<file path="src/rtl/vector_check_engine_pkg.sv">
// Shared types and constants for the vector check engine.
// Holds the FSM state encoding and the latency ceiling.
package vector_check_engine_pkg;

  typedef enum logic [1:0] {
    IDLE,
    RUN,
    DRAIN,
    DONE
  } state_t;

  localparam int LAT_MAX = 7;

  // Width of a counter able to hold 0..LAT_MAX.
  localparam int DRAIN_W = $clog2(LAT_MAX + 1);

endpackage

</file>
<file path="src/rtl/vector_check_engine_delay.sv">
// vcheck_delay: LAT-stage {valid, index} shift register.
// Ports: clk, rst_n, flush, in_valid/in_idx -> out_valid/out_idx.
module vcheck_delay
  import vector_check_engine_pkg::*;
#(
  parameter int WIDTH = 5,
  parameter int LAT   = 0
) (
  input  logic             clk,
  input  logic             rst_n,
  input  logic             flush,
  input  logic             in_valid,
  input  logic [WIDTH-1:0] in_idx,
  output logic             out_valid,
  output logic [WIDTH-1:0] out_idx
);

  if (LAT == 0) begin : g_wire
    // No storage at zero latency; clock and
    // clears have nothing to act on.
    logic unused_ok;
    assign unused_ok = ^{clk, rst_n, flush};

    assign out_valid = in_valid;
    assign out_idx   = in_idx;
  end else begin : g_pipe
    logic [LAT-1:0]   v_q;
    logic [WIDTH-1:0] idx_q [LAT];

    always_ff @(posedge clk) begin
      if (!rst_n || flush) begin
        v_q <= '0;
        for (int i = 0; i < LAT; i++) begin
          idx_q[i] <= '0;
        end
      end else begin
        v_q[0]   <= in_valid;
        idx_q[0] <= in_idx;
        for (int i = 1; i < LAT; i++) begin
          v_q[i]   <= v_q[i-1];
          idx_q[i] <= idx_q[i-1];
        end
      end
    end

    assign out_valid = v_q[LAT-1];
    assign out_idx   = idx_q[LAT-1];
  end

endmodule

</file>
<file path="src/rtl/vector_check_engine.sv">
// Exhaustive stimulus sweep comparing a model under test
// against a golden model; reports count and first failure.
// Ports: clk, rst_n, start in; vec out to both models;
// q_m/a_m responses in; busy, done, pass, err_cnt,
// first_fail, fail_valid status out.
module vector_check_engine
  import vector_check_engine_pkg::*;
#(
  parameter int WIDTH        = 5,
  parameter int OUT_W        = 1,
  parameter int LAT          = 0,
  parameter int STOP_ON_FAIL = 0
) (
  input  logic             clk,
  input  logic             rst_n,
  input  logic             start,
  output logic [WIDTH-1:0] vec,
  input  logic [OUT_W-1:0] q_m,
  input  logic [OUT_W-1:0] a_m,
  output logic             busy,
  output logic             done,
  output logic             pass,
  output logic [WIDTH:0]   err_cnt,
  output logic [WIDTH-1:0] first_fail,
  output logic             fail_valid
);

  localparam logic [WIDTH-1:0] VEC_MAX = '1;

  localparam logic [DRAIN_W-1:0] DRAIN_INIT =
    DRAIN_W'((LAT > 0) ? LAT - 1 : 0);

  state_t             state;
  logic [DRAIN_W-1:0] drain_cnt;

  logic             cmp_valid;
  logic [WIDTH-1:0] cmp_idx;
  logic             hit;
  logic             stop;
  logic [WIDTH:0]   err_nxt;

  assign hit  = cmp_valid && (q_m != a_m);
  assign stop = hit && (STOP_ON_FAIL != 0);

  assign err_nxt =
    err_cnt + {{WIDTH{1'b0}}, hit};

  // Each vector enters the delay line the cycle it is
  // driven and pops out when its responses are valid.
  vcheck_delay #(
    .WIDTH (WIDTH),
    .LAT   (LAT)
  ) u_delay (
    .clk       (clk),
    .rst_n     (rst_n),
    .flush     (stop),
    .in_valid  (state == RUN),
    .in_idx    (vec),
    .out_valid (cmp_valid),
    .out_idx   (cmp_idx)
  );

  always_ff @(posedge clk) begin
    if (!rst_n) begin
      state      <= IDLE;
      drain_cnt  <= '0;
      vec        <= '0;
      busy       <= 1'b0;
      done       <= 1'b0;
      pass       <= 1'b0;
      err_cnt    <= '0;
      first_fail <= '0;
      fail_valid <= 1'b0;
    end else begin
      done <= 1'b0;

      if (hit) begin
        err_cnt <= err_nxt;
        if (!fail_valid) begin
          first_fail <= cmp_idx;
          fail_valid <= 1'b1;
        end
      end

      unique case (state)
        IDLE: begin
          if (start) begin
            state      <= RUN;
            vec        <= '0;
            busy       <= 1'b1;
            pass       <= 1'b0;
            err_cnt    <= '0;
            fail_valid <= 1'b0;
          end
        end

        RUN: begin
          if (stop) begin
            // vec stays on the failing vector.
            state <= DONE;
            busy  <= 1'b0;
            done  <= 1'b1;
            pass  <= 1'b0;
          end else if (vec == VEC_MAX) begin
            if (LAT > 0) begin
              state     <= DRAIN;
              drain_cnt <= DRAIN_INIT;
            end else begin
              state <= DONE;
              busy  <= 1'b0;
              done  <= 1'b1;
              pass  <= (err_nxt == '0);
            end
          end else begin
            vec <= vec + WIDTH'(1);
          end
        end

        DRAIN: begin
          if (stop || drain_cnt == '0) begin
            state <= DONE;
            busy  <= 1'b0;
            done  <= 1'b1;
            pass  <= (err_nxt == '0);
          end else begin
            drain_cnt <= drain_cnt - DRAIN_W'(1);
          end
        end

        DONE: begin
          state <= IDLE;
        end

        default: begin
          state <= IDLE;
          busy  <= 1'b0;
        end
      endcase
    end
  end

endmodule

</file>
<file path="config.mk">
export PLATFORM = asap7
export DESIGN_NAME = vector_check_engine
export DESIGN_NICKNAME = d
export VERILOG_FILES = /design/src/rtl/vector_check_engine_pkg.sv /design/src/rtl/vector_check_engine_delay.sv /design/src/rtl/vector_check_engine.sv
export SDC_FILE = /design/constraint.sdc
export NUM_CORES = 1
export LEC_CHECK = 0
export ABC_AREA = 0
export BUFFER_PORTS_ARGS = -buffer_cell BUFx2_ASAP7_75t_R
export CAP_MARGIN = 20
export CORE_MARGIN = 1
export CORE_UTILIZATION = 55
export CORNER = BC
export CTS_CLUSTER_DIAMETER = 5
export DETAILED_ROUTE_END_ITERATION = 8
export PLACE_DENSITY_LB_ADDON = 0.1
export SLEW_MARGIN = 20
export SYNTH_ARGS = -nofsm -noshare
export SYNTH_HDL_FRONTEND = slang
export SYNTH_HIERARCHICAL = 1
export SYNTH_MINIMUM_KEEP_SIZE = 0
export SYNTH_SLANG_ARGS = --single-unit
</file>
<file path="constraint.sdc">
# times in ps, capacitances in fF
create_clock -name clk -period 290 [get_ports clk]
set_clock_uncertainty 15 [all_clocks]
set_input_delay 14.5 -clock clk [delete_from_list [all_inputs] [get_ports clk]]
set_output_delay 14.5 -clock clk [all_outputs]
set_load 5 [all_outputs]
</file>
<file path="asap7_excerpts/config.mk">
# From asap7/config.mk (excerpt)
# A value set with ?= is a default, which the design's own settings replace.
export DONT_USE_CELLS          = *x1p*_ASAP7* *xp*_ASAP7*
export DONT_USE_CELLS          += SDF* ICG*
export IO_PLACER_H             ?= M4
export IO_PLACER_V             ?= M5
export PLACE_DENSITY ?= 0.60
export MIN_ROUTING_LAYER       ?= M2
export MIN_CLK_ROUTING_LAYER   ?= M4
export MAX_ROUTING_LAYER       ?= M7
</file>
<file path="asap7_excerpts/tech.lef">
# From asap7/lef/asap7_tech_1x_201209.lef (excerpt)
LAYER M2
  TYPE ROUTING ;
  DIRECTION HORIZONTAL ;
  WIDTH 0.018 ;
  PITCH 0.045 0.036 ;
END M2
LAYER M3
  TYPE ROUTING ;
  DIRECTION VERTICAL ;
  PITCH 0.036 ;
  WIDTH 0.018 ;
END M3
LAYER M4
  TYPE ROUTING ;
  DIRECTION HORIZONTAL ;
  PITCH 0.048 ;
  WIDTH 0.024 ;
END M4
LAYER M5
  TYPE ROUTING ;
  DIRECTION VERTICAL ;
  PITCH 0.048 ;
  WIDTH 0.024 ;
END M5
LAYER M6
  TYPE ROUTING ;
  DIRECTION HORIZONTAL ;
  PITCH 0.064 ;
  WIDTH 0.032 ;
END M6
LAYER M7
  TYPE ROUTING ;
  DIRECTION VERTICAL ;
  PITCH 0.064 ;
  WIDTH 0.032 ;
  TYPE ROUTING ;
  DIRECTION VERTICAL ;
END M7
# From asap7/lef/asap7sc7p5t_28_R_1x_220121a.lef (excerpt)
SITE asap7sc7p5t
  CLASS CORE ;
  SIZE 0.054 BY 0.270 ;
END asap7sc7p5t
</file>
<file path="asap7_excerpts/setRC.tcl">
# From asap7/setRC.tcl (excerpt)
# kohm/um and fF/um, for estimates until the routed wires are extracted.
set_layer_rc -layer M2 -resistance 4.62311E-02 -capacitance 1.84542E-01
set_layer_rc -layer M3 -resistance 3.63251E-02 -capacitance 1.53955E-01
set_layer_rc -layer M4 -resistance 2.03083E-02 -capacitance 1.89434E-01
set_layer_rc -layer M5 -resistance 1.93005E-02 -capacitance 1.71593E-01
set_layer_rc -layer M6 -resistance 1.18619E-02 -capacitance 1.76146E-01
set_layer_rc -layer M7 -resistance 1.25311E-02 -capacitance 1.47030E-01
set_wire_rc -signal -resistance 3.23151E-02 -capacitance 1.73323E-01
set_wire_rc -clock -resistance 5.13971E-02 -capacitance 1.44549E-01
</file>
<file path="asap7_excerpts/cells.lib">
/* Excerpt of the cell library that the flow read, with its values unchanged. Cells: for some kinds
   of gate, the type with the most instances after synthesis (run 1). It also covers part of the
   worst setup path after synthesis (run 1). Delay tables are given for some arcs of that path.
   Further tables are examples, with their first few index points only. All files have the units and
   conditions of the first. Other cells, attributes and tables are omitted. */
/* asap7/lib/NLDM/asap7sc7p5t_INVBUF_RVT_FF_nldm_220122.lib.gz */
library (asap7sc7p5t_INVBUF_RVT_FF_nldm_211120) {
  delay_model : table_lookup;
  capacitive_load_unit (1,ff);
  leakage_power_unit : "1pW";
  time_unit : "1ps";
  voltage_unit : "1V";
  input_threshold_pct_fall : 50;
  input_threshold_pct_rise : 50;
  nom_temperature : 0;
  nom_voltage : 0.77;
  output_threshold_pct_fall : 50;
  output_threshold_pct_rise : 50;
  slew_lower_threshold_pct_fall : 10;
  slew_lower_threshold_pct_rise : 10;
  slew_upper_threshold_pct_fall : 90;
  slew_upper_threshold_pct_rise : 90;
  operating_conditions (PVT_0P77V_0C) {
    process : 1;
    temperature : 0;
    voltage : 0.77;
  }
  lu_table_template (delay_template_7x7_x1) {
    variable_1 : input_net_transition;
    variable_2 : total_output_net_capacitance;
  }
  power_lut_template (power_template_7x7_x1) {
    variable_1 : input_transition_time;
    variable_2 : total_output_net_capacitance;
  }
  cell (BUFx3_ASAP7_75t_R) {
    area : 0.08748;
    pin (Y) {
      direction : output;
      function : "A";
      timing () {
        related_pin : "A";
        timing_sense : positive_unate;
        timing_type : combinational;
        cell_rise (delay_template_7x7_x1) {
          index_1 ("5, 10, 20, 40, 80, 160, 320");
          index_2 ("1.44, 2.88, 5.76, 11.52, 23.04, 46.08, 92.16");
          values ( \
            "11.5991, 13.2707, 16.1685, 21.4832, 31.7658, 52.1587, 92.8633", \
            "13.1278, 14.7776, 17.6644, 22.9715, 33.2555, 53.6453, 94.3518", \
            "15.8255, 17.495, 20.3944, 25.6585, 35.9459, 56.3511, 97.0527", \
            "19.397, 21.1285, 24.0605, 29.4169, 39.6587, 60.0748, 100.767", \
            "24.01, 25.8579, 28.8689, 34.2457, 44.549, 64.9698, 105.804", \
            "29.7434, 31.8028, 35.0564, 40.4207, 50.6544, 71.1613, 111.883", \
            "36.184, 38.5544, 42.1955, 48.0169, 58.3653, 78.6883, 119.356" \
          );
        }
      }
    }
    pin (A) {
      direction : input;
      capacitance : 0.693513;
      rise_capacitance : 0.693366;
      fall_capacitance : 0.693513;
    }
  }
  cell (INVx1_ASAP7_75t_R) {
    area : 0.04374;
    leakage_power () {
      value : 32.6162;
    }
    pin (Y) {
      direction : output;
      function : "!A";
      timing () {
        related_pin : "A";
        timing_sense : negative_unate;
        timing_type : combinational;
        cell_rise (delay_template_7x7_x1) {
          index_1 ("5, 10, 20, 40, 80, 160, 320");
          index_2 ("0.72, 1.44, 2.88, 5.76, 11.52, 23.04, 46.08");
          values ( \
            "5.14806, 7.10554, 10.9386, 18.4988, 33.611, 63.8098, 124.057", \
            "6.61307, 8.77241, 12.5882, 20.1878, 35.2695, 65.3812, 125.717", \
            "8.68634, 11.5546, 16.0743, 23.6779, 38.7117, 68.7532, 129.057", \
            "11.5826, 15.3862, 21.4407, 30.6086, 45.8807, 76.0423, 136.01", \
            "15.5679, 20.7902, 28.861, 41.2033, 59.6935, 89.9615, 149.886", \
            "21.3729, 28.3053, 39.0587, 55.8996, 80.5968, 117.616, 178.899", \
            "30.1036, 39.2435, 53.6985, 75.924, 109.691, 159.007, 233.942" \
          );
        }
      }
      internal_power () {
        related_pin : "A";
        rise_power (power_template_7x7_x1) {
          index_1 ("5, 10");
          index_2 ("0.72, 1.44, 2.88");
          values ( \
            "0.156114, 0.160783, 0.164614", \
            "0.150311, 0.153121, 0.155965" \
          );
        }
      }
    }
    pin (A) {
      direction : input;
      capacitance : 0.683716;
      rise_capacitance : 0.683678;
      fall_capacitance : 0.683716;
    }
  }
}
/* asap7/lib/NLDM/asap7sc7p5t_SIMPLE_RVT_FF_nldm_211120.lib.gz */
library (asap7sc7p5t_SIMPLE_RVT_FF_nldm_250407) {
  lu_table_template (delay_template_7x7) {
    variable_1 : input_net_transition;
    variable_2 : total_output_net_capacitance;
  }
  cell (AND2x2_ASAP7_75t_R) {
    area : 0.08748;
    cell_leakage_power : 91.3895;
    leakage_power () {
      value : 91.3895;
    }
    pin (Y) {
      direction : output;
      function : "(A * B)";
      timing () {
        related_pin : "A";
        timing_sense : positive_unate;
        timing_type : combinational;
        cell_fall (delay_template_7x7) {
          index_1 ("5, 10, 20, 40, 80, 160, 320");
          index_2 ("1.44, 2.88, 5.76, 11.52, 23.04, 46.08, 92.16");
          values ( \
            "14.7889, 17.0451, 20.8803, 27.86, 41.3652, 68.1907, 121.715", \
            "16.4898, 18.7461, 22.5859, 29.5735, 43.0813, 69.8785, 123.438", \
            "19.8157, 22.0731, 25.917, 32.9184, 46.4411, 73.2667, 126.787", \
            "25.0816, 27.4386, 31.3662, 38.4146, 51.9648, 78.7589, 132.277", \
            "32.54, 35.0937, 39.1746, 46.3279, 59.9448, 86.7175, 140.217", \
            "43.3031, 46.1448, 50.5439, 57.8752, 71.442, 98.2539, 151.8", \
            "59.4116, 62.6412, 67.507, 75.2738, 89.032, 115.719, 169.205" \
          );
        }
      }
    }
    pin (A) {
      direction : input;
      capacitance : 0.565527;
      rise_capacitance : 0.565527;
      fall_capacitance : 0.554236;
    }
    pin (B) {
      direction : input;
      capacitance : 0.577011;
      rise_capacitance : 0.576139;
      fall_capacitance : 0.577011;
    }
  }
}
/* asap7/lib/NLDM/asap7sc7p5t_SEQ_RVT_FF_nldm_220123.lib */
library (asap7sc7p5t_SEQ_RVT_FF_nldm_220123) {
  power_lut_template (passive_power_template_7x1) {
    variable_1 : input_transition_time;
  }
  cell (DFFHQNx1_ASAP7_75t_R) {
    area : 0.2916;
    leakage_power () {
      value : 150.698;
    }
    pin (QN) {
      direction : output;
      function : "IQN";
    }
    pin (CLK) {
      direction : input;
      capacitance : 0.52201;
      rise_capacitance : 0.517449;
      fall_capacitance : 0.52201;
      internal_power () {
        when : "(!D * !QN)";
        fall_power (passive_power_template_7x1) {
          index_1 ("5, 10, 20");
          values ( \
            "0.729938, 0.724046, 0.718802" \
          );
        }
      }
    }
    pin (D) {
      direction : input;
      capacitance : 0.62135;
      rise_capacitance : 0.62135;
      fall_capacitance : 0.619256;
    }
    ff (IQN,IQNN) {
      clocked_on : "CLK";
      next_state : "!D";
    }
  }
}
</file>
# The excerpt's cells in the synthesized netlist (run 1)
[synth_cell_usage]
columns = ["cell", "n", "total_area_um2"]
rows = [
  ["INVx1", 27, 1.181],
  ["DFFHQNx1", 25, 7.290],
  ["AND2x2", 13, 1.137],
  ["BUFx3", 1, 0.087],
  ["other types (21)", 75, 7.596],
  ["all cells", 141, 17.292],
]

# Worst setup path after synthesis (run 1), arc by arc
# Ideal clock, no wire load.
[synth_path_start]
path_type = "register to register"
launch_clock_arrival_ps = 0.0
[synth_arcs]
columns = ["cell", "pins", "edges", "in_slew_ps", "output_load_fF", "cell_delay_ps"]
rows = [
  ["DFFHQNx1", "CLK -> QN", "rise -> rise", 0.0, 3.52, 43.0],
  ["INVx1", "A -> Y", "rise -> fall", 29.5, 4.24, 20.0],
  ["AND2x2", "A -> Y", "fall -> fall", 26.4, 3.07, 24.1],
  ["BUFx2", "A -> Y", "fall -> fall", 11.7, 0.68, 14.4],
  ["INVx1", "A -> Y", "fall -> rise", 5.3, 2.33, 9.6],
  ["OR2x2", "A -> Y", "rise -> rise", 15.5, 0.69, 16.2],
  ["BUFx3", "A -> Y", "rise -> rise", 5.9, 5.50, 16.2],
  ["AND4x1", "D -> Y", "rise -> rise", 14.1, 0.62, 22.2],
  ["OA22x2", "B2 -> Y", "rise -> rise", 10.2, 0.49, 15.7],
  ["AO32x2", "B1 -> Y", "rise -> rise", 6.0, 0.62, 19.5],
]
[synth_capture]
t_arrival_ps = 200.8
t_required_ps = 259.7
slack_ps = 58.9

==> out/metrics.cfg, run 1 <==
[cells_and_area]
final_nets = 168
diodes = 0
drive_above_1_share = 0.420
syn2layout_area_growth_pct = 15.7
fill_cells = 182

[die]
die_width_um = 7.61
io_pins = 25
core_um2 = 30.0
start_util = 0.576
dieHeight_um = 7.61
die-area_um2 = 57.9
rows = 20

[grt]
grt_pass1_vias = 1187
grt_pass1_wl_um = 486
grt_max_degree = 18
grt.total_usage = 0.0627
grt.overflow.total = 0

[power_and_ir_drop]
p_leak_nw = 12.6
power_density_nw_per_um2 = 11700
vdd_drop_max_mv = 4.87

[placement]
io_buffer_count = 24
place_ws_ps = 68.0
dpl.hpwl_um = 210
gp_congestion = 0.475

[timing]
hold_viol = 0
max_freq_mhz = 4550
period_share = 0.758
finalCriticalPeriod_ps = 220
worst_slew_pin_slew_ps = 62.5
finalMaxSlewViolations = 0
setup-tns-final_ps = 0
setup_viol = 0
maxSlewHeadroom = 0.805
fin_ws_ps = 70.1
rsz0062_at_grt = no

[yosys]
ys_warn_count = 33
netlist_area_um2 = 17.3
ys_seq_elements = 25
yosysSeqAreaShare = 0.422
netlist-cell-type-count = 25
syn-mean-instance-area_um2 = 0.123
netlist_instances = 141

[setup_path]
worst_ep_required_time_ps = 305
critical_path_buf_inv_count = 2
reg2reg_depth = 7
slowest_stage = DFFHQNx1
crit_path_max_incr_delay_ps = 51
cp.depth = 7
path_cells = INVx1, AND2x2, INVx1, OR5x1, NOR2x1, OA211x2, AO32x2
cp_top_family = simple AND/OR/NAND/NOR gates
crit_top_cell = INVx1
cp-start-kind = flip-flop
rrSetupSlack_ps = 70
critPathMaxFanout = 5
crit_path_end_kind = flip-flop
critPathKind = reg -> reg
crit_arrival_ps = 235

[job]
drv_cap = 0

[clocking]
clk_pin_slew_ps = 29
cts_buffers = 3
numClockSinks = 25
cts_buffer_depth = 2
cts_tree = built
htree_levels = 1
cts-resized-gates = 0
insertion_delay_ps = 37
clockRootBuffer = BUFx2

[detailed_routing]
route.m4.wl_um = 22
wl_um = 273
first_pass_iters = 2
dr_total_vias = 1164
drt-initial-drc-count = 35
wl_m3_um = 129
viasPerCell = 5.76
wl_per_cell_um = 1.35
wl_m2_um = 109
drc = 0
ant_nets = 0

[status]
status = complete, no violations

[hold_path]
holdCritPathClass = in -> reg
whs_path_depth = 3

==> cell usage in the layout, fill, tap and decap left out <==
cell type / n
NOR2x1: 4
AND3x1: 9
AND4x1: 3
AO21x1: 5
OR4x2: 1
AOI21x1: 1
INVx1: 27
DFFHQNx1: 25
OAI22x1: 1
XNOR2x2: 5
OR5x1: 2
OR2x2: 3
OA211x2: 9
BUFx2: 31
OAI21x1: 1
AO32x2: 1
OA22x2: 1
OA21x2: 4
NAND2x1: 9
OR3x1: 5
NAND3x1: 1
AND2x2: 13
AOI211x1: 1
==> final cells by class <==
| type | count | area (um^2) | area share |
|---|---|---|---|
| Multi-Input combinational cell | 79 | 8.11 | 0.405 |
| Sequential cell | 25 | 7.29 | 0.364 |
| Timing Repair Buffer | 27 | 1.97 | 0.0984 |
| Inverter | 27 | 1.18 | 0.0590 |
| Tap cell | 40 | 1.17 | 0.0583 |
| Clock buffer | 4 | 0.292 | 0.0146 |
==> state kept, by name (all words and copies together), names as in the netlist <==
signal / cells
busy: 1
done: 1
drain_cnt: 3
err_cnt: 6
fail_valid: 1
first_fail: 5
pass: 1
state: 2
vec: 5
==> Yosys cell counts <==
cell type,instances,share of area
BUFx3,1,0.0051
NOR2x1,4,0.020
OAI21x1,1,0.0067
AND4x1,3,0.018
NAND3x1,1,0.0093
TIELOx1,1,0.0025
OR3x1,5,0.025
AOI21x1,1,0.0067
AOI211x1,1,0.010
OA211x2,9,0.061
INVx1,27,0.068
OA21x2,4,0.024
BUFx2,8,0.034
AND3x1,9,0.046
XNOR2x2,5,0.046
AND2x2,13,0.066
NAND2x1,9,0.046
AO21x1,5,0.025
AO32x2,1,0.0076
OA22x2,1,0.0084
OAI22x1,1,0.0084
OR5x1,2,0.013
OR4x2,1,0.0067
DFFHQNx1,25,0.42
OR2x2,3,0.015
==> cells by family after synthesis <==
logic type             after synthesis  synth area share
AND/OR/NAND/NOR                     50             0.265
buffers and inverters               36             0.107
flip-flops                          25             0.422
AO/OA/AOI/OAI                       24             0.158
XOR/XNOR                             5            0.0464
other                                1           0.00253
==> worst register-to-register path: cells and delay by family (launching register included) <==
kind	cells	stage delay, ps
simple gates	3	73
flops	1	51
buf+inv	2	38
compound gates	2	38
==> metrics by stage <==
stage | power (mW) | util | cell area, um^2 | hold WS [ps] | cells
floorplan | 0.175 | - | 17.2 | 13.4 | 140
global placement | 0.181 | 0.649 | 19.5 | 21.1 | 195
detailed placement | 0.182 | 0.649 | 19.5 | 21.3 | 195
CTS | 0.236 | 0.666 | 20.0 | 1.22 | 202
global route | 0.241 | 0.666 | 20.0 | 1.67 | 202
finish | 0.234 | 0.666 | 20.0 | 2.17 | 202
==> metal layers <==
metal	up-vias	share of wire	track usage
M1	494	-	-
M2	606	0.40	0.132
M3	50	0.47	0.124
M4	14	0.081	0.0235
M5	0	0.044	0.0277
M6	0	0	0
M7	-	0	0
==> worst paths after layout <==
check                   from         end
hold / removal         rst_n        busy
hold reg to reg   fail_valid  fail_valid
setup / recovery    state[0]        pass
setup reg to reg    state[0]        pass
==> where the power goes <==
group	internal [mW]	total (mW)	switching, mW
clock	0.0186	0.0565	0.0379
combinational	0.0178	0.0389	0.0211
sequential	0.135	0.138	0.00351
==> timing repair <==
action,in CTS,in global routing
endpoints found under the hold margin,8,0
setup buffers,0,0
hold buffers,3,0
Note: power is estimated with default switching activity, not from simulation.
==> run 2, diff against run 1 <==
--- a/config.mk
+++ b/config.mk
@@ -9,7 +9,7 @@
 export BUFFER_PORTS_ARGS = -buffer_cell BUFx2_ASAP7_75t_R
 export CAP_MARGIN = 20
 export CORE_MARGIN = 1
-export CORE_UTILIZATION = 55
+export CORE_UTILIZATION = 49
 export CORNER = BC
 export CTS_CLUSTER_DIAMETER = 5
 export DETAILED_ROUTE_END_ITERATION = 8
==> constraint.sdc (replaced) <==
# times in ps, capacitances in fF
create_clock -name clk -period 180 [get_ports clk]
set_clock_uncertainty 15 [all_clocks]
set_input_delay 9 -clock clk [delete_from_list [all_inputs] [get_ports clk]]
set_output_delay 9 -clock clk [all_outputs]
set_load 5 [all_outputs]
==> out/metrics.cfg, run 2 (synthesis results as in run 1) <==
[timing]
rsz0062_at_grt = yes
worst_slew_pin_slew_ps = 34.2  ; -28.3 ps
max_freq_mhz = 5490  ; +21%
setup_viol = 1  ; +1
maxSlewHeadroom = 0.893  ; +0.0883
finalCriticalPeriod_ps = 182  ; -37.8 ps
hold_viol = 0  ; unchanged
period_share = 1.01  ; +0.254
finalMaxSlewViolations = 0  ; unchanged
fin_ws_ps = -2.17  ; -72.2 ps

[setup_path]
slowest_stage = DFFHQNx1
crit_path_max_incr_delay_ps = 44  ; -6 ps
worst_ep_required_time_ps = 197  ; -109 ps
critPathKind = reg -> reg
crit_arrival_ps = 199  ; -37 ps
crit_path_end_kind = flip-flop
critPathMaxFanout = 4  ; -1
path_cells = INVx2, AND2x4, INVx4, OR5x1, BUFx3, XNOR2x2, AND2x2
cp-start-kind = flip-flop
critical_path_buf_inv_count = 3  ; +1
cp_top_family = simple AND/OR/NAND/NOR gates

[cells_and_area]
final_cell_mix = BUFx2, INVx1, DFFHQNx1, BUFx3, AND2x2
syn2layout_area_growth_pct = 25.7
fin_cells = 222  ; +9.9%
layout_commonest_cell = BUFx2
regMostFlops = err_cnt
multi_input_comb_area_um2 = 8.18  ; +0.90%
final_nets = 186  ; +11%
largest_reg_flops = 6  ; unchanged
reg.largest.list = err_cnt (6), first_fail (5), vec (5)
fill_cells = 185  ; +1.6%
regArea_um2 = 7.29  ; unchanged
drive_above_1_share = 0.494  ; +0.0747
utilization = 0.651  ; -0.0146
diodes = 0  ; unchanged

[clocking]
numClockSinks = 25  ; unchanged
cts_buffer_depth = 2  ; unchanged
cts_buffers = 3  ; unchanged
cts_tree = built
clk_pin_slew_ps = 30  ; about the same
clockRootBuffer = BUFx2
insertion_delay_ps = 36  ; about the same
htree_levels = 1  ; unchanged

[placement]
dp_cells = 212  ; +8.7%
io_buffer_count = 24  ; unchanged
gp_congestion = 0.495  ; +4.1%
dpl.hpwl_um = 236  ; +12%

[grt]
grt.total_usage = 0.0654  ; +0.00264
grt_pass1_vias = 1216  ; +2.4%
grt_pass1_wl_um = 514  ; +5.8%
grt_max_degree = 14  ; -4
grt.overflow.total = 0  ; unchanged

[die]
io_pins = 25  ; unchanged
start_util = 0.518  ; -0.0576
core_um2 = 33.4  ; +11%
dieHeight_um = 7.94  ; +4.4%
die_width_um = 7.94  ; +4.4%
die-area_um2 = 63.0  ; +8.9%
rows = 21  ; +5.0%

[power_and_ir_drop]
power_density_nw_per_um2 = 17800  ; +52%
vdd_drop_max_mv = 9.81  ; +100%
p_leak_nw = 15.1  ; +19%

[status]
status = finished, violations left
violations = setup timing

[detailed_routing]
wl_per_cell_um = 1.37  ; +1.7%
ant_nets = 0  ; unchanged
viasPerCell = 5.57  ; -3.3%
first_pass_iters = 2  ; unchanged
drc = 0  ; unchanged
wl_um = 305  ; +12%
dr_total_vias = 1237  ; +6.3%
drt-initial-drc-count = 30  ; -14%

[hold_path]
holdCritPathClass = in -> reg

[job]
drv_cap = 0  ; unchanged

-- run 2: final timing paths --
path	start	end	slack, ps	cells after the start
hold / removal	start	busy	9	5
setup reg to reg	state[0]	err_cnt[5]	-2	7
setup / recovery	state[0]	err_cnt[5]	-2	7
hold reg to reg	fail_valid	fail_valid	24	1
-- run 2: cell type report --
class                   count  area share
repair buffers             45       0.162
well taps                  42      0.0563
multi-input cells          79       0.376
clock buffers               4      0.0134
inverters                  27      0.0570
flip-flops and latches     25       0.335
-- run 2: what timing repair did --
action | CTS | global route
hold endpoints to repair | 15 | 0
setup endpoints to repair | 2 | 7
pin swaps | 2 | 3
hold buffers | 5 | 0
setup buffers | 0 | 1
gates resized for setup | 0 | 1
-- run 2: routing by layer --
| metal | global-route usage | wire length [um] | up-vias |
|---|---|---|---|
| M7 | 0 | 0 | - |
| M6 | 0 | 0 | 0 |
| M5 | 0.0300 | 12 | 0 |
| M4 | 0.0207 | 28 | 13 |
| M3 | 0.131 | 145 | 66 |
| M2 | 0.137 | 118 | 628 |
| M1 | - | - | 530 |
-- run 2: power breakdown --
group | internal (mW) | leakage, nW | switching [mW]
clock network | 0.0299 | 0.174 | 0.0623
logic | 0.0350 | 10.8 | 0.0378
registers | 0.217 | 4.10 | 0.00407
total | 0.282 | 15.1 | 0.104
-- run 2: through the flow --
stage / hold slack (ps) / setup TNS (ps) / setup slack, ps / cell area (um^2) / power, mW
3_3_place_gp: 21.0 / -4.52 / -3.60 / 21.0 / 0.300
6_report: 9.13 / -2.17 / -2.17 / 21.7 / 0.387
4_1_cts: 8.70 / -2.83 / -2.83 / 21.6 / 0.390
2_1_floorplan: 7.88 / -165 / -30.6 / 17.6 / 0.287
3_5_place_dp: 23.0 / -6.02 / -4.70 / 21.0 / 0.300
5_1_grt: 7.86 / -10.7 / -4.32 / 21.7 / 0.399
-- run 2: worst reg2reg max path: stages, from the launching register on --
cell and delay (ps):
DFFHQNx1 44, INVx2 10, AND2x4 16, INVx4 6
OR5x1 37, BUFx3 17, XNOR2x2 20, AND2x2 14
==> run 3, diff against run 2 <==
--- a/config.mk
+++ b/config.mk
@@ -9,7 +9,7 @@
 export BUFFER_PORTS_ARGS = -buffer_cell BUFx2_ASAP7_75t_R
 export CAP_MARGIN = 20
 export CORE_MARGIN = 1
-export CORE_UTILIZATION = 49
+export CORE_UTILIZATION = 40
 export CORNER = BC
 export CTS_CLUSTER_DIAMETER = 5
 export DETAILED_ROUTE_END_ITERATION = 8
==> out/metrics.cfg, run 3 (synthesis results as in run 1) <==
[die]
io_pins = 25  ; unchanged
rows = 24  ; +14%
die-area_um2 = 73.5  ; +17%
die_width_um = 8.57  ; +8.0%
core_um2 = 42.3  ; +27%
dieHeight_um = 8.57  ; +8.0%
start_util = 0.408  ; -0.110

[setup_path]
critPathKind = reg -> reg
cp_top_family = simple AND/OR/NAND/NOR gates
critical_path_buf_inv_count = 2  ; -1
crit_path_end_kind = flip-flop
cp-start-kind = flip-flop
crit_arrival_ps = 199  ; about the same
slowest_stage = DFFHQNx1
path_cells = INVx2, AND2x4, INVx4, OR5x1, NOR2x1, OA211x2, AO32x2
critPathMaxFanout = 4  ; unchanged
crit_path_max_incr_delay_ps = 45  ; about the same
worst_ep_required_time_ps = 196  ; about the same

[timing]
setup_viol = 1  ; unchanged
max_freq_mhz = 5460  ; -0.57%
maxSlewHeadroom = 0.893  ; about the same
whs_ps = 7.77  ; -1.37 ps
hold_viol = 0  ; unchanged
worst_slew_pin_slew_ps = 34.3  ; +0.0989 ps
fin_ws_ps = -3.21  ; -1.04 ps
rsz0062_at_grt = yes
finalCriticalPeriod_ps = 183  ; +1.04 ps
setup-tns-final_ps = -3.21  ; -1.04 ps
period_share = 1.02  ; +0.00577
finalMaxSlewViolations = 0  ; unchanged

[cells_and_area]
largest_reg_flops = 6  ; unchanged
reg.largest.list = err_cnt (6), first_fail (5), vec (5)
final_cell_mix = BUFx2, INVx1, DFFHQNx1, BUFx3, AND2x2
fin_cells = 227  ; +2.3%
drive_above_1_share = 0.492  ; -0.00282
regMostFlops = err_cnt
diodes = 0  ; unchanged
utilization = 0.515  ; -0.136
final_nets = 185  ; -0.54%
syn2layout_area_growth_pct = 26.2
layout_commonest_cell = BUFx2

[grt]
grt_pass1_wl_um = 512  ; -0.39%
grt.overflow.total = 0  ; unchanged
grt_pass1_vias = 1210  ; -0.49%
grt.total_usage = 0.0528  ; -0.0126
grt_max_degree = 14  ; unchanged

[detailed_routing]
wl_um = 295  ; -3.3%
wl_per_cell_um = 1.30  ; -5.4%
dr_total_vias = 1221  ; -1.3%
wl_m2_um = 132  ; +12%
drt-initial-drc-count = 17  ; -43%
viasPerCell = 5.38  ; -3.5%
ant_nets = 0  ; unchanged
drc = 0  ; unchanged
first_pass_iters = 2  ; unchanged
wl_m3_um = 131  ; -9.7%
route.m4.wl_um = 18  ; -36%

[status]
status = finished, violations left
violations = setup timing

[clocking]
cts_tree = built
clk_pin_slew_ps = 31  ; about the same
numClockSinks = 25  ; unchanged
cts_buffers = 3  ; unchanged
insertion_delay_ps = 36  ; about the same
clockRootBuffer = BUFx2
htree_levels = 1  ; unchanged
cts_buffer_depth = 2  ; unchanged

[placement]
gp_congestion = 0.495  ; about the same
dp_cells = 218  ; +2.8%
io_buffer_count = 24  ; unchanged
dpl.hpwl_um = 231  ; -2.2%

[power_and_ir_drop]
internal-power_uw = 282  ; about the same
vdd_drop_max_mv = 3.23  ; -67%
p_clk_frac = 0.240  ; about the same
switching_share = 0.272  ; +0.00189
p_switching_uw = 105  ; +0.98%
power_frac_seq = 0.572  ; about the same
power_density_nw_per_um2 = 17800  ; -0.13%
p_comb_frac = 0.188  ; about the same
p_leak_nw = 14.9  ; -1.0%

[job]
drv_cap = 0  ; unchanged

[hold_path]
holdCritPathClass = in -> reg

==> run 3: path summary, 6_finish.rpt <==
kind         startpoint          to  slack, ps  cells past startpoint
max            state[0]        pass         -3                      7
min               rst_n      vec[0]          8                      4
max reg2reg    state[0]        pass         -3                      7
min reg2reg  fail_valid  fail_valid         22                      1
==> run 3: layer usage <==
metal	share of wire	vias up	GRT usage
M5	0.044	0	0.0236
M7	0	-	0
M4	0.061	15	0.0154
M1	-	528	-
M3	0.44	51	0.0949
M2	0.45	627	0.124
M6	0	0	0
==> run 3: through the flow <==
stage	area [um^2]	power, mW	setup WS (ps)
5_1_grt	21.8	0.398	-7.29
2_1_floorplan	17.6	0.287	-30.6
6_report	21.8	0.388	-3.21
3_3_place_gp	21.2	0.300	-4.21
3_5_place_dp	21.2	0.300	-5.08
4_1_cts	21.8	0.390	-3.20
==> run 3: worst register-to-register path, stage delays in order (launching register included) <==
cell      delay, ps
DFFHQNx1         45
INVx2            10
AND2x4           16
INVx4             6
OR5x1            39
NOR2x1            9
OA211x2          19
AO32x2           20
==> run 3: area by class of cell <==
cell class              count  area, um^2
well taps                  48        1.40
multi-input cells          79        8.18
flip-flops and latches     25        7.29
repair buffers             44        3.43
clock buffers               4       0.292
fillers                   236        20.5
inverters                  27        1.24
==> run 3: power groups by stage <==
| stage | clock network [mW] | registers (mW) | logic, mW |
|---|---|---|---|
| after floorplan | 0 | 0.231 | 0.0561 |
| after global placement | 0 | 0.230 | 0.0706 |
| after detailed placement | 0 | 0.230 | 0.0706 |
| after CTS | 0.0947 | 0.222 | 0.0734 |
| after global routing | 0.0998 | 0.222 | 0.0765 |
| final | 0.0932 | 0.222 | 0.0728 |
==> run 3: timing repair <==
item,CTS,global route
setup buffers,0,0
hold buffers,5,0
endpoints found under the setup margin,1,7
gates resized for setup,0,1
pin swaps,0,1
hold endpoints to repair,15,0
